[config.mk]
export PLATFORM = asap7
export DESIGN_NAME = id_ex_stage
export DESIGN_NICKNAME = d
export VERILOG_FILES = /design/src/rtl/id_ex_stage.sv
export SDC_FILE = /design/constraint.sdc
export NUM_CORES = 1
export LEC_CHECK = 0
export BUFFER_PORTS_ARGS = -buffer_cell BUFx2_ASAP7_75t_R
export CAP_MARGIN = 20
export CORE_MARGIN = 1
export CORE_UTILIZATION = 49
export CORNER = TC
export DETAILED_ROUTE_END_ITERATION = 7
export PLACE_DENSITY = 0.81
export SYNTH_ARGS = -nofsm -noshare
export SYNTH_HDL_FRONTEND = slang
export SYNTH_SLANG_ARGS = --single-unit
[constraint.sdc]
# times in ps, capacitances in fF
create_clock -name clk -period 411 [get_ports clk]
set_input_delay 82.2 -clock clk [delete_from_list [all_inputs] [get_ports clk]]
set_output_delay 82.2 -clock clk [all_outputs]
set_load 2 [all_outputs]
[src/rtl/id_ex_stage.sv]
// ID/EX pipeline register: 1-cycle latency; holds under ex_ready=0, inserts load-use bubbles, flush kills.
// Optional ID_EX_PERF_COUNTERS_EN adds bubble_count / flush_count outputs.
module id_ex_stage #(
  parameter int DATA_WIDTH     = 32,
  parameter int REG_ADDR_WIDTH = 5,
  parameter int ALUOP_WIDTH    = 2,
  parameter int FUNCT_WIDTH    = 4
) (
  input  logic                      clk,
  input  logic                      rst_n,
  input  logic                      flush,
  input  logic                      id_valid,
  output logic                      id_ready,
  input  logic                      id_branch,
  input  logic                      id_mem_read,
  input  logic                      id_mem_to_reg,
  input  logic                      id_mem_write,
  input  logic                      id_alu_src,
  input  logic                      id_reg_write,
  input  logic [ALUOP_WIDTH-1:0]    id_alu_op,
  input  logic [FUNCT_WIDTH-1:0]    id_funct,
  input  logic [DATA_WIDTH-1:0]     id_pc,
  input  logic [DATA_WIDTH-1:0]     id_rs1_data,
  input  logic [DATA_WIDTH-1:0]     id_rs2_data,
  input  logic [DATA_WIDTH-1:0]     id_imm,
  input  logic [REG_ADDR_WIDTH-1:0] id_rs1,
  input  logic [REG_ADDR_WIDTH-1:0] id_rs2,
  input  logic [REG_ADDR_WIDTH-1:0] id_rd,
  input  logic                      ex_ready,
  output logic                      ex_valid,
  output logic                      ex_branch,
  output logic                      ex_mem_read,
  output logic                      ex_mem_to_reg,
  output logic                      ex_mem_write,
  output logic                      ex_alu_src,
  output logic                      ex_reg_write,
  output logic [ALUOP_WIDTH-1:0]    ex_alu_op,
  output logic [FUNCT_WIDTH-1:0]    ex_funct,
  output logic [DATA_WIDTH-1:0]     ex_pc,
  output logic [DATA_WIDTH-1:0]     ex_rs1_data,
  output logic [DATA_WIDTH-1:0]     ex_rs2_data,
  output logic [DATA_WIDTH-1:0]     ex_imm,
  output logic [REG_ADDR_WIDTH-1:0] ex_rs1,
  output logic [REG_ADDR_WIDTH-1:0] ex_rs2,
  output logic [REG_ADDR_WIDTH-1:0] ex_rd,
`ifdef ID_EX_PERF_COUNTERS_EN
  output logic                      hazard_stall,
  output logic [31:0]               bubble_count,
  output logic [31:0]               flush_count
`else
  output logic                      hazard_stall
`endif
);

  logic bubble;

  // Conservative: both source indices are compared whatever the opcode.
  assign hazard_stall = id_valid & ex_valid & ex_mem_read & (ex_rd != '0) &
                        ((ex_rd == id_rs1) | (ex_rd == id_rs2));
  assign id_ready     = flush | ((~ex_valid | ex_ready) & ~hazard_stall);
  assign bubble       = ~flush & hazard_stall & ex_ready;

  always_ff @(posedge clk) begin
    if (!rst_n) begin
      ex_valid      <= 1'b0;
      ex_branch     <= 1'b0;
      ex_mem_read   <= 1'b0;
      ex_mem_to_reg <= 1'b0;
      ex_mem_write  <= 1'b0;
      ex_alu_src    <= 1'b0;
      ex_reg_write  <= 1'b0;
      ex_alu_op     <= '0;
      ex_funct      <= '0;
      ex_pc         <= '0;
      ex_rs1_data   <= '0;
      ex_rs2_data   <= '0;
      ex_imm        <= '0;
      ex_rs1        <= '0;
      ex_rs2        <= '0;
      ex_rd         <= '0;
    end else if (flush || bubble || (!(ex_valid && !ex_ready) && !id_valid)) begin
      // Empty slot: controls zeroed so EX needs no valid gating; payload holds.
      ex_valid      <= 1'b0;
      ex_branch     <= 1'b0;
      ex_mem_read   <= 1'b0;
      ex_mem_to_reg <= 1'b0;
      ex_mem_write  <= 1'b0;
      ex_alu_src    <= 1'b0;
      ex_reg_write  <= 1'b0;
    end else if (id_valid && id_ready) begin
      ex_valid      <= 1'b1;
      ex_branch     <= id_branch;
      ex_mem_read   <= id_mem_read;
      ex_mem_to_reg <= id_mem_to_reg;
      ex_mem_write  <= id_mem_write;
      ex_alu_src    <= id_alu_src;
      ex_reg_write  <= id_reg_write;
      ex_alu_op     <= id_alu_op;
      ex_funct      <= id_funct;
      ex_pc         <= id_pc;
      ex_rs1_data   <= id_rs1_data;
      ex_rs2_data   <= id_rs2_data;
      ex_imm        <= id_imm;
      ex_rs1        <= id_rs1;
      ex_rs2        <= id_rs2;
      ex_rd         <= id_rd;
    end
  end

`ifdef ID_EX_PERF_COUNTERS_EN
  always_ff @(posedge clk) begin
    if (!rst_n) begin
      bubble_count <= '0;
      flush_count  <= '0;
    end else begin
      if (bubble) bubble_count <= bubble_count + 32'd1;
      if (flush && (ex_valid || id_valid)) flush_count <= flush_count + 32'd1;
    end
  end
`endif

endmodule

# Word level (Yosys, flattened, before mapping)
# Index checks and enable logic that the tools add are counted.
# totals
regBits	156
ramBits	0
latch_bits	0
in_bits	160
word_cells	44
mem_bits_ro	0
memories	0
# op_classes
magnitude_cmp	0
div_mod_pow	0
n_shift	0
n_mul	0
n_addsub	0
eq_ne	2
reduce_logical	11
n_mux	0
bitwise	15
# op_table
cell	count
5-bit equality test	2
1-bit AND	7
1-bit inverter	5
5-bit nonzero test	1
1-bit logical AND	3
1-bit zero test	3
1-bit OR	3
1-bit logical OR	2
2-bit AND reduction	1
2-bit OR reduction	1

# Longest topological paths before layout
# Gate-level depths: netlist of the first run.
# depth
depth_word	10
depth_mapped	8
mapped_depth_nobuf	5

# Worst setup path after synthesis of the first run
# No wires, ideal clock.
# synth_path
path_kind	input to output
startpoint	input id_rs1[2]
endpoint	output id_ready
path_stages	6
arrival_ps	275.4
slack_ps	53.4
required_time_ps	328.8
path_cell_list	XNOR2x2 -> OR5x1 -> AO21x1 -> BUFx6f -> BUFx2 -> AO21x1
# synth_between
elab_chain_len	6
# synth_rtl
item	line_no	text
start: declaration	26	input logic [REG_ADDR_WIDTH-1:0] id_rs1,
5-bit equality test	59	((ex_rd == id_rs1) | (ex_rd == id_rs2));
1-bit OR	59	
1-bit AND	58	assign hazard_stall = id_valid & ex_valid & ex_mem_read & (ex_rd != '0) &
1-bit inverter	60	assign id_ready = flush | ((~ex_valid | ex_ready) & ~hazard_stall);
1-bit AND	60	
1-bit OR	60	
end: declaration	13	output logic id_ready,
# Every way passes these cells.

# Final worst setup path of the first run
# layout_path
startpoint	register ex_rd[4]
endpoint	register ex_rs2_data[30]
# layout_between
elab_chain_len	9
# layout_rtl
item	line_no	text
start: declaration	45	output logic [REG_ADDR_WIDTH-1:0] ex_rd,
start signal: assignment	106	ex_rd <= id_rd;
5-bit equality test or 5-bit nonzero test (tied branches)	59, 58	
1-bit OR or 1-bit AND (tied branches)	59, 58	
1-bit AND (*)	58	
1-bit AND (2 in series)	61	assign bubble = ~flush & hazard_stall & ex_ready;
1-bit logical OR (2 in series)	81	end else if (flush || bubble || (!(ex_valid && !ex_ready) && !id_valid)) begin
1-bit inverter (no source line)	--	
2-bit AND reduction (no source line) (*)	--	
end signal: assignment	102	ex_rs2_data <= id_rs2_data;
end: declaration	41	output logic [DATA_WIDTH-1:0] ex_rs2_data,
# Every way passes the cells marked *; elsewhere a longest branch is shown, timed or not.
# A chain may end at the register's enable or synchronous reset.

==> impl_metrics.json, run 1 <==
{
  "synthArstFlopShare_pct": 0,
  "critPathBufInv": 3,
  "dieArea_um2": 252,
  "setup.worst_path.end_class": "flop",
  "fmax_ghz": 2.44,
  "critPathKind": "reg -> reg",
  "portBuffers": 317,
  "cp.arrival_ps": 485,
  "synthTopCellsByCount": "INVx1 (168), DFFHQNx1 (156), AO21x1 (152)",
  "fp-row-count": 51,
  "grt_pass1_vias": 7316,
  "hold_viol": 0,
  "cts_buffers": 17,
  "gp_congestion": 0.577,
  "finalMaxSlewViolations": 0,
  "status": "finished clean",
  "syn_to_final_growth_pct": 29.8,
  "via_per_inst": 6.88,
  "synth_top_area_share_pct": 48.2,
  "synth.avg_cell_area_um2": 0.130,
  "ys_seq_elements": 156,
  "finalCriticalPeriod_ps": 410,
  "ant_nets": 0,
  "vias": 7762,
  "finClkSkew_ps": 6.38,
  "worst_slew_margin_rel_pct": 38.8,
  "crit_family": "compound AO/OA/AOI/OAI gates",
  "post-place-cells": 1091,
  "cts_tree": "built",
  "crit_path_cell_trace": "XNOR2x2 > OR5x1 > AO21x2 > BUFx3 > BUFx3 > BUFx6f > AO21x1 > OA211x2",
  "p_per_area_nw_per_um2": 8960,
  "cp_data_required_time_ps": 486,
  "total_power_mw": 1.10,
  "drive_gt1_share_pct": 51.5,
  "startpoint_type": "flop",
  "power.leakage_nw": 111,
  "ys_warn_count": 1,
  "synth_area_leader_cell": "DFFHQNx1",
  "synth_most_common_cell": "INVx1",
  "ios": 318,
  "grt_max_degree": 89,
  "first_pass_iters": 4,
  "die_y_um": 15.9,
  "cts.sinks": 156,
  "clkTransAtPathRegs_ps": 19,
  "stdcell_count": 1129,
  "rsz0062_at_grt": "yes",
  "max_cap_violations": 0,
  "fin_crit_sh_pct": 99.8,
  "dpl.hpwl_um": 1700,
  "root_buffer": "BUFx4",
  "tightest_slew_ps": 196,
  "finalSetupViolCount": 0,
  "core_area_um2": 190,
  "synthTopCellsByArea": "DFFHQNx1 (48%), OA211x2 (18%), AO21x1 (14%)",
  "gr-usage-all-layers_pct": 11.0,
  "cts-htree-levels": 4,
  "clockBufferDepth": 2,
  "grt_pass1_wl_um": 3580,
  "synth_cell_types": 20,
  "ir_drop_v": 0.00365,
  "netlist_area_um2": 94.3,
  "critPathMaxFanout": 86,
  "die_w_um": 15.9,
  "synth_ff_type": "DFFHQNx1",
  "drt_iter0_drc": 250,
  "diodes": 0,
  "max_stage_delay_ps": 67,
  "initial_core_util_pct": 49.5,
  "gr-total-overflow": 0,
  "ys_seq_area_share_pct": 48.2,
  "nets": 1174,
  "clock_latency_ps": 84,
  "drc": 0,
  "ctsHoldBuffers": 0,
  "critPathMostFrequentCell": "BUFx3",
  "syn-num-nets": 888,
  "netlist_instances": 728,
  "hold_path.class": "in -> reg",
  "wl_per_cell_um": 2.10,
  "routed_wl_um": 2370,
  "cp_slowest_cell": "DFFHQNx1"
}
==> worst paths after layout <==
path                                    start              end  slack (ps)  cells after the start
worst max-delay path                 ex_rd[4]  ex_rs2_data[30]         0.9                      8
worst min-delay path               id_imm[29]       ex_imm[29]          28                      2
worst max register to register       ex_rd[4]  ex_rs2_data[30]         0.9                      8
worst min register to register  ex_mem_to_reg    ex_mem_to_reg          59                      1
==> cell type report <==
cell class / instances / area, um2
inverters: 168 / 7.35
fillers: 990 / 68.0
clock buffers: 18 / 3.48
well taps: 102 / 2.97
flip-flops and latches: 156 / 45.5
repair buffers: 333 / 25.0
clock inverters: 14 / 2.55
multi-input cells: 338 / 35.5
==> layout by cell type (no fill, tap or decap) <==
cell          count
BUFx6f            5
INVx3             3
BUFx2           316
AOI21x1           1
XNOR2x2          10
DFFHQNx1        156
INVx8             2
BUFx4f            1
CKINVDCx5p33      5
OA211x2         149
AOI211x1          6
OR5x1             4
AND3x1            8
BUFx10           18
NAND2x1           2
AND5x1            1
INVx1           168
NAND2x2           1
BUFx4             1
INVx6             2
OA21x2            2
OR4x1             1
BUFx3            10
AO21x1          151
AO21x2            1
OR2x2             1
INVx5             2
==> worst reg2reg max path: stages (launching register included) <==
cell and delay [ps]:
DFFHQNx1 67, XNOR2x2 41, OR5x1 55, AO21x2 33, BUFx3 19, BUFx3 22
BUFx6f 31, AO21x1 97, OA211x2 35
==> metrics by stage <==
| step | setup TNS [ps] | hold WS [ps] | worst slack, ps | util [%] | area, um2 |
|---|---|---|---|---|---|
| finish | 0 | 28.3 | 0.948 | 64.3 | 122 |
| global route | -7.23 | 22.2 | -7.23 | 64.3 | 122 |
| CTS | 0 | 26.6 | 0.906 | 64.1 | 122 |
| detailed placement | 0 | 58.0 | 44.3 | 60.8 | 116 |
| global placement | 0 | 58.6 | 45.8 | 60.8 | 116 |
| floorplan | 0 | 56.5 | 53.4 | - | 94.3 |
==> routing by layer <==
metal	vias up	global-route usage (%)	wire length (um)
M1	3023	-	-
M2	3928	24.4	804
M3	648	19.2	965
M4	163	6.69	420
M5	0	4.66	177
M6	0	0	0
M7	-	0	0
==> power by group <==
group / switching (mW) / internal (mW)
combinational: 0.0894 / 0.111
clock: 0.204 / 0.197
sequential: 0.00963 / 0.486
total: 0.303 / 0.793
==> timing repair <==
item	CTS	global route
setup endpoints to repair	2	1
setup buffers	3	3
gates resized for setup	0	1
pin swaps	1	7
==> kinds of logic after synthesis <==
kind of cell	count (synthesis)	synth area share (%)
AO/OA/AOI/OAI	310	34.0
buffers and inverters	234	14.2
flip-flops	156	48.2
AND/OR/NAND/NOR	18	1.90
XOR/XNOR	10	1.70
Power figures use the tool's default switching activity.
==> inputs of run 2 (changes only) <==
--- a/config.mk
+++ b/config.mk
@@ -5,13 +5,14 @@
 export SDC_FILE = /design/constraint.sdc
 export NUM_CORES = 1
 export LEC_CHECK = 0
+export ABC_AREA = 1
 export BUFFER_PORTS_ARGS = -buffer_cell BUFx2_ASAP7_75t_R
 export CAP_MARGIN = 20
 export CORE_MARGIN = 1
-export CORE_UTILIZATION = 49
+export CORE_UTILIZATION = 50
 export CORNER = TC
 export DETAILED_ROUTE_END_ITERATION = 7
-export PLACE_DENSITY = 0.81
+export PLACE_DENSITY = 0.79
 export SYNTH_ARGS = -nofsm -noshare
 export SYNTH_HDL_FRONTEND = slang
 export SYNTH_SLANG_ARGS = --single-unit
==> run 2 against run 1 <==
Sequential share of layout area is 8.5 points lower. Combinational power grew 14%. Register-to-register slack better by 35 ps. Sequential power down 3%. Area after synthesis up 36%. Clock power rose by 21%. Power up 9.1%. Critical endpoint is now id_ready. Highest routed layer unchanged.
==> impl_metrics.json, run 2 <==
{
  "finClkSkew_ps": 5.58,
  "tightest_slew_ps": 176,
  "status": "finished clean",
  "synthTopCellsByArea": "DFFHQNx1 (36%), NAND3x1 (19%), AOI21x1 (14%)",
  "syn-num-nets": 1073,
  "cts-htree-levels": 4,
  "ys_seq_elements": 156,
  "netlist_area_um2": 128,
  "dieArea_um2": 323,
  "mostFrequentLayoutCells": "BUFx2 (318), AOI21x1 (158), INVx1 (157), DFFHQNx1 (154)",
  "synth_cell_types": 21,
  "drt_iter0_drc": 169,
  "wl_m2_um": 996,
  "syn_to_final_growth_pct": 24.2,
  "gr-total-overflow": 0,
  "synth_area_leader_cell": "DFFHQNx1",
  "cts_tree": "built",
  "hold_path.class": "in -> reg",
  "routed_wl_um": 2790,
  "route.m4.wl_um": 375,
  "via_per_inst": 6.79,
  "final_common_cell": "BUFx2",
  "initial_core_util_pct": 51.2,
  "first_pass_iters": 6,
  "cts.sinks": 156,
  "grt_max_degree": 74,
  "synth_ff_type": "DFFHQNx1",
  "hold_start": "id_pc[28]",
  "ios": 318,
  "drive_gt1_share_pct": 33.9,
  "vias": 9072,
  "finalCriticalPeriod_ps": 395,
  "die_w_um": 18.0,
  "setup.worst_path.end_class": "output pin",
  "crit_start": "ex_rd[4]",
  "critPathKind": "reg -> out",
  "ys_seq_area_share_pct": 35.6,
  "fin_hold_ws_ps": 22.9,
  "cp.arrival_ps": 313,
  "clock_latency_ps": 84,
  "ys_warn_count": 1,
  "grt_pass1_wl_um": 4390,
  "p_per_area_nw_per_um2": 7540,
  "fp-row-count": 58,
  "nets": 1367,
  "root_buffer": "BUFx4",
  "startpoint_type": "flop",
  "synthTopCellsByCount": "AOI21x1 (158), INVx1 (158), DFFHQNx1 (156)",
  "gp_congestion": 0.552,
  "worst_slew_margin_rel_pct": 45.0,
  "portBuffers": 317,
  "cts_buffers": 17,
  "gr-usage-all-layers_pct": 10.4,
  "clkTransAtPathRegs_ps": 20,
  "grt_pass1_vias": 8600,
  "rr_startpoint": "ex_rd[2]",
  "drc": 0,
  "synthArstFlopShare_pct": 0,
  "synth_top_area_share_pct": 35.6,
  "ant_nets": 0,
  "critPathMaxFanout": 5,
  "max_cap_violations": 0,
  "clockBufferDepth": 2,
  "netlist_instances": 913,
  "core_area_um2": 249,
  "tns_ps": 0,
  "dpl.hpwl_um": 2120,
  "ir_drop_v": 0.00360,
  "synth.avg_cell_area_um2": 0.140,
  "ctsHoldBuffers": 0,
  "diodes": 0,
  "die_y_um": 18.0,
  "hold_viol": 0,
  "finalMaxSlewViolations": 0,
  "fin_crit_sh_pct": 96.2,
  "dr_wl_m3_um": 1270,
  "fmax_ghz": 2.53,
  "cp_data_required_time_ps": 329,
  "power.leakage_nw": 135,
  "wl_per_cell_um": 2.09,
  "finalSetupViolCount": 0
}
run 2: cell types whose count changed in the layout (fill, tap and decap cells not counted), sizes merged, moves of 7 or more:
cell,change
AOI21,+157
NAND3,+154
AO21,-152
OAI21,+152
OA211,-149
BUF,+32
NAND2,+13
NOR2,+11
INV,-8
AND3,-7
run 2: cell type report:
class	count	area, um2
clock buffers	23	5.31
clock inverters	9	1.78
fillers	1278	90.8
inverters	164	7.42
multi-input cells	508	66.0
flip-flops and latches	156	45.5
well taps	116	3.38
repair buffers	360	29.3
run 2: path summary, 6_finish.rpt:
| kind | to | slack (ps) | cells after the start |
|---|---|---|---|
| min reg2reg | ex_rs2[1] | 62 | 3 |
| min | ex_pc[28] | 23 | 3 |
| max | id_ready | 16 | 9 |
| max reg2reg | ex_rs1[4] | 36 | 9 |
run 2: repair_timing:
action,CTS,global route
setup buffers,0,2
gates resized for setup,0,4
setup endpoints to repair,0,36
run 2: power breakdown:
part	switching [mW]	internal (mW)
sequential	0.00667	0.476
combinational	0.143	0.0858
clock	0.197	0.287
total	0.347	0.849
run 2: layer usage:
metal	track usage, %	part of all wire (%)
M2	22.7	36
M3	19.5	46
M4	5.90	13
M5	3.30	5.2
M6	0	0
M7	0	0
run 2: logic make-up (layout without fill, tap and decap cells):
logic type,Yosys count,in the layout,share of synthesized area [%]
AND/OR/NAND/NOR,184,184,21.5
buffers and inverters,249,556,12.8
XOR/XNOR,12,12,1.54
flip-flops,156,156,35.6
AO/OA/AOI/OAI,312,312,28.5
run 2: metrics by stage:
stage | area [um2] | power, mW | utilization, % | cells | setup slack, ps
global route | 159 | 1.23 | 63.6 | 1336 | -1.36
CTS | 158 | 1.20 | 63.5 | 1334 | 9.51
finish | 159 | 1.20 | 63.6 | 1336 | 15.5
detailed placement | 151 | 0.728 | 60.6 | 1302 | 16.5
global placement | 151 | 0.727 | 60.6 | 1302 | -44.9
floorplan | 128 | 0.660 | - | 913 | 92.0
run 2: worst max-delay path, cell delays in order (launching register included):
cell and delay [ps]:
DFFHQNx2 73, BUFx3 29, NOR2x1 14, NOR2x1 16, NAND3x1 15, NOR2x1 14, NOR2x1 13, OAI21x1 15
NAND2x1 14, BUFx2 24
==> inputs of run 3 (changes only) <==
--- a/config.mk
+++ b/config.mk
@@ -7,12 +7,12 @@
 export LEC_CHECK = 0
 export ABC_AREA = 1
 export BUFFER_PORTS_ARGS = -buffer_cell BUFx2_ASAP7_75t_R
-export CAP_MARGIN = 20
+export CAP_MARGIN = 10
 export CORE_MARGIN = 1
-export CORE_UTILIZATION = 50
+export CORE_UTILIZATION = 53
 export CORNER = TC
 export DETAILED_ROUTE_END_ITERATION = 7
-export PLACE_DENSITY = 0.79
+export PLACE_DENSITY = 0.83
 export SYNTH_ARGS = -nofsm -noshare
 export SYNTH_HDL_FRONTEND = slang
 export SYNTH_SLANG_ARGS = --single-unit
==> run 3 against run 2 <==
Non-clock buffer count is 22 lower. Sequential share of layout area is 0.52 points higher. Die area shrank 5.0%. Register-to-register slack lost 15 ps. Critical endpoint unchanged.
==> impl_metrics.json, run 3 (synthesis gave the netlist of run 2 again) <==
{
  "clkTransAtPathRegs_ps": 18,
  "clockBufferDepth": 2,
  "worst_slack_ps": 16.7,
  "fmax_ghz": 2.54,
  "grt_pass1_vias": 8584,
  "mostFrequentLayoutCells": "BUFx2 (317), AOI21x1 (158), INVx1 (157), DFFHQNx1 (154), NAND3x1 (153)",
  "regArea_um2": 45.5,
  "multiInputGateArea_um2": 65.9,
  "drc": 0,
  "crit_family": "flip-flops",
  "gp_congestion": 0.556,
  "via_per_inst": 7.01,
  "core_area_um2": 239,
  "portBuffers": 317,
  "max_cap_violations": 0,
  "critPathBufInv": 2,
  "cts_buffers": 17,
  "hold_path.class": "in -> reg",
  "rsz0062_at_grt": "no",
  "cts_tree": "built",
  "fill_cells": 1195,
  "dieArea_um2": 307,
  "drt_iter0_drc": 221,
  "tns_ps": 0,
  "finalSetupViolCount": 0,
  "share_comb_of_total_power_pct": 18.5,
  "cts_setup_buffers": 0,
  "max_stage_delay_ps": 71,
  "setup.worst_path.end_class": "output pin",
  "r2r_cells": 9,
  "sequentialPowerShare_pct": 40.1,
  "cp_slowest_cell": "DFFHQNx1",
  "crit_path_cell_trace": "XNOR2x2 > NOR2x1 > INVx1 > NOR2x1 > NOR2x1 > OAI21x1 > NAND2x1 > BUFx2",
  "status": "finished clean",
  "gr-total-overflow": 0,
  "dp_slack_ps": 37.6,
  "initial_core_util_pct": 53.6,
  "cts-htree-levels": 4,
  "switching_power_mw": 0.350,
  "dpl.hpwl_um": 2000,
  "critPathMostFrequentCell": "NOR2x1",
  "worst_slew_margin_rel_pct": 25.4,
  "finClkSkew_ps": 7.57,
  "swShare_pct": 29.1,
  "routed_wl_um": 2760,
  "final_common_cell": "BUFx2",
  "hold_viol": 0,
  "critPathMaxFanout": 4,
  "fin_crit_sh_pct": 95.9,
  "drive_gt1_share_pct": 32.6,
  "vias": 9194,
  "fp-row-count": 57,
  "ir_drop_v": 0.00304,
  "wl_per_cell_um": 2.10,
  "cp_data_required_time_ps": 329,
  "place_area_um2": 149,
  "startpoint_type": "flop",
  "min_path_cells": 3,
  "root_buffer": "BUFx4",
  "syn_to_final_growth_pct": 22.0,
  "clockPowerShare_pct": 41.4,
  "gr-usage-all-layers_pct": 10.8,
  "final_util_pct": 65.3,
  "diodes": 0,
  "nets": 1345,
  "cts.sinks": 156,
  "critPathKind": "reg -> out",
  "total_power_mw": 1.20,
  "cp.arrival_ps": 312,
  "ios": 318,
  "finalMaxSlewViolations": 0,
  "power.leakage_nw": 132,
  "p_per_area_nw_per_um2": 7710,
  "grt_max_degree": 113,
  "ctsHoldBuffers": 0,
  "tightest_slew_ps": 239,
  "die_w_um": 17.5,
  "design_area_um2": 156,
  "die_y_um": 17.5,
  "cell_internal_pwr_mw": 0.852,
  "cp.depth": 8,
  "first_pass_iters": 3,
  "ant_nets": 0,
  "finalCriticalPeriod_ps": 394,
  "grt_pass1_wl_um": 4290,
  "clock_latency_ps": 84
}
## run 3: path summary, 6_finish.rpt
kind                  from         endpoint  slack (ps)
max reg2reg       ex_rd[0]  ex_rs2_data[10]          22
min reg2reg      ex_imm[4]        ex_imm[4]          63
min          id_mem_to_reg    ex_mem_to_reg          17
max               ex_rd[2]         id_ready          17
## run 3: power groups by stage
stage	sequential, mW	clock (mW)	combinational [mW]
2_1_floorplan	0.497	0	0.163
3_3_place_gp	0.498	0	0.222
3_5_place_dp	0.498	0	0.223
4_1_cts	0.483	0.499	0.224
5_1_grt	0.482	0.513	0.233
6_report	0.482	0.497	0.223
## run 3: worst min-delay path: stages
cell and delay [ps]:
BUFx2 15, NAND2x1 12, AOI21x1 10
## run 3: timing repair
item	CTS	global route
hold endpoints to repair	0	0
endpoints found under the setup margin	0	37
resized for setup	0	3
## run 3: final cells by class
type,instances,area share (%)
flip-flops and latches,156,29.2
repair buffers,338,17.2
clock buffers,23,3.49
inverters,164,4.76
clock inverters,8,0.870
multi-input cells,508,42.3
well taps,114,2.13
## run 3: per-stage QoR
| step | hold slack, ps | std cells |
|---|---|---|
| 4_1_cts | 19.7 | 1311 |
| 6_report | 16.7 | 1311 |
| 2_1_floorplan | 70.6 | 913 |
| 5_1_grt | 13.4 | 1311 |
| 3_5_place_dp | 63.2 | 1280 |
| 3_3_place_gp | 62.6 | 1280 |
## run 3: layer usage
metal  GRT usage (%)  wire (um)
M4              6.07        402
M3              19.9       1260
M5              3.69        151
M7                 0          0
M6                 0          0
M2              23.5        939
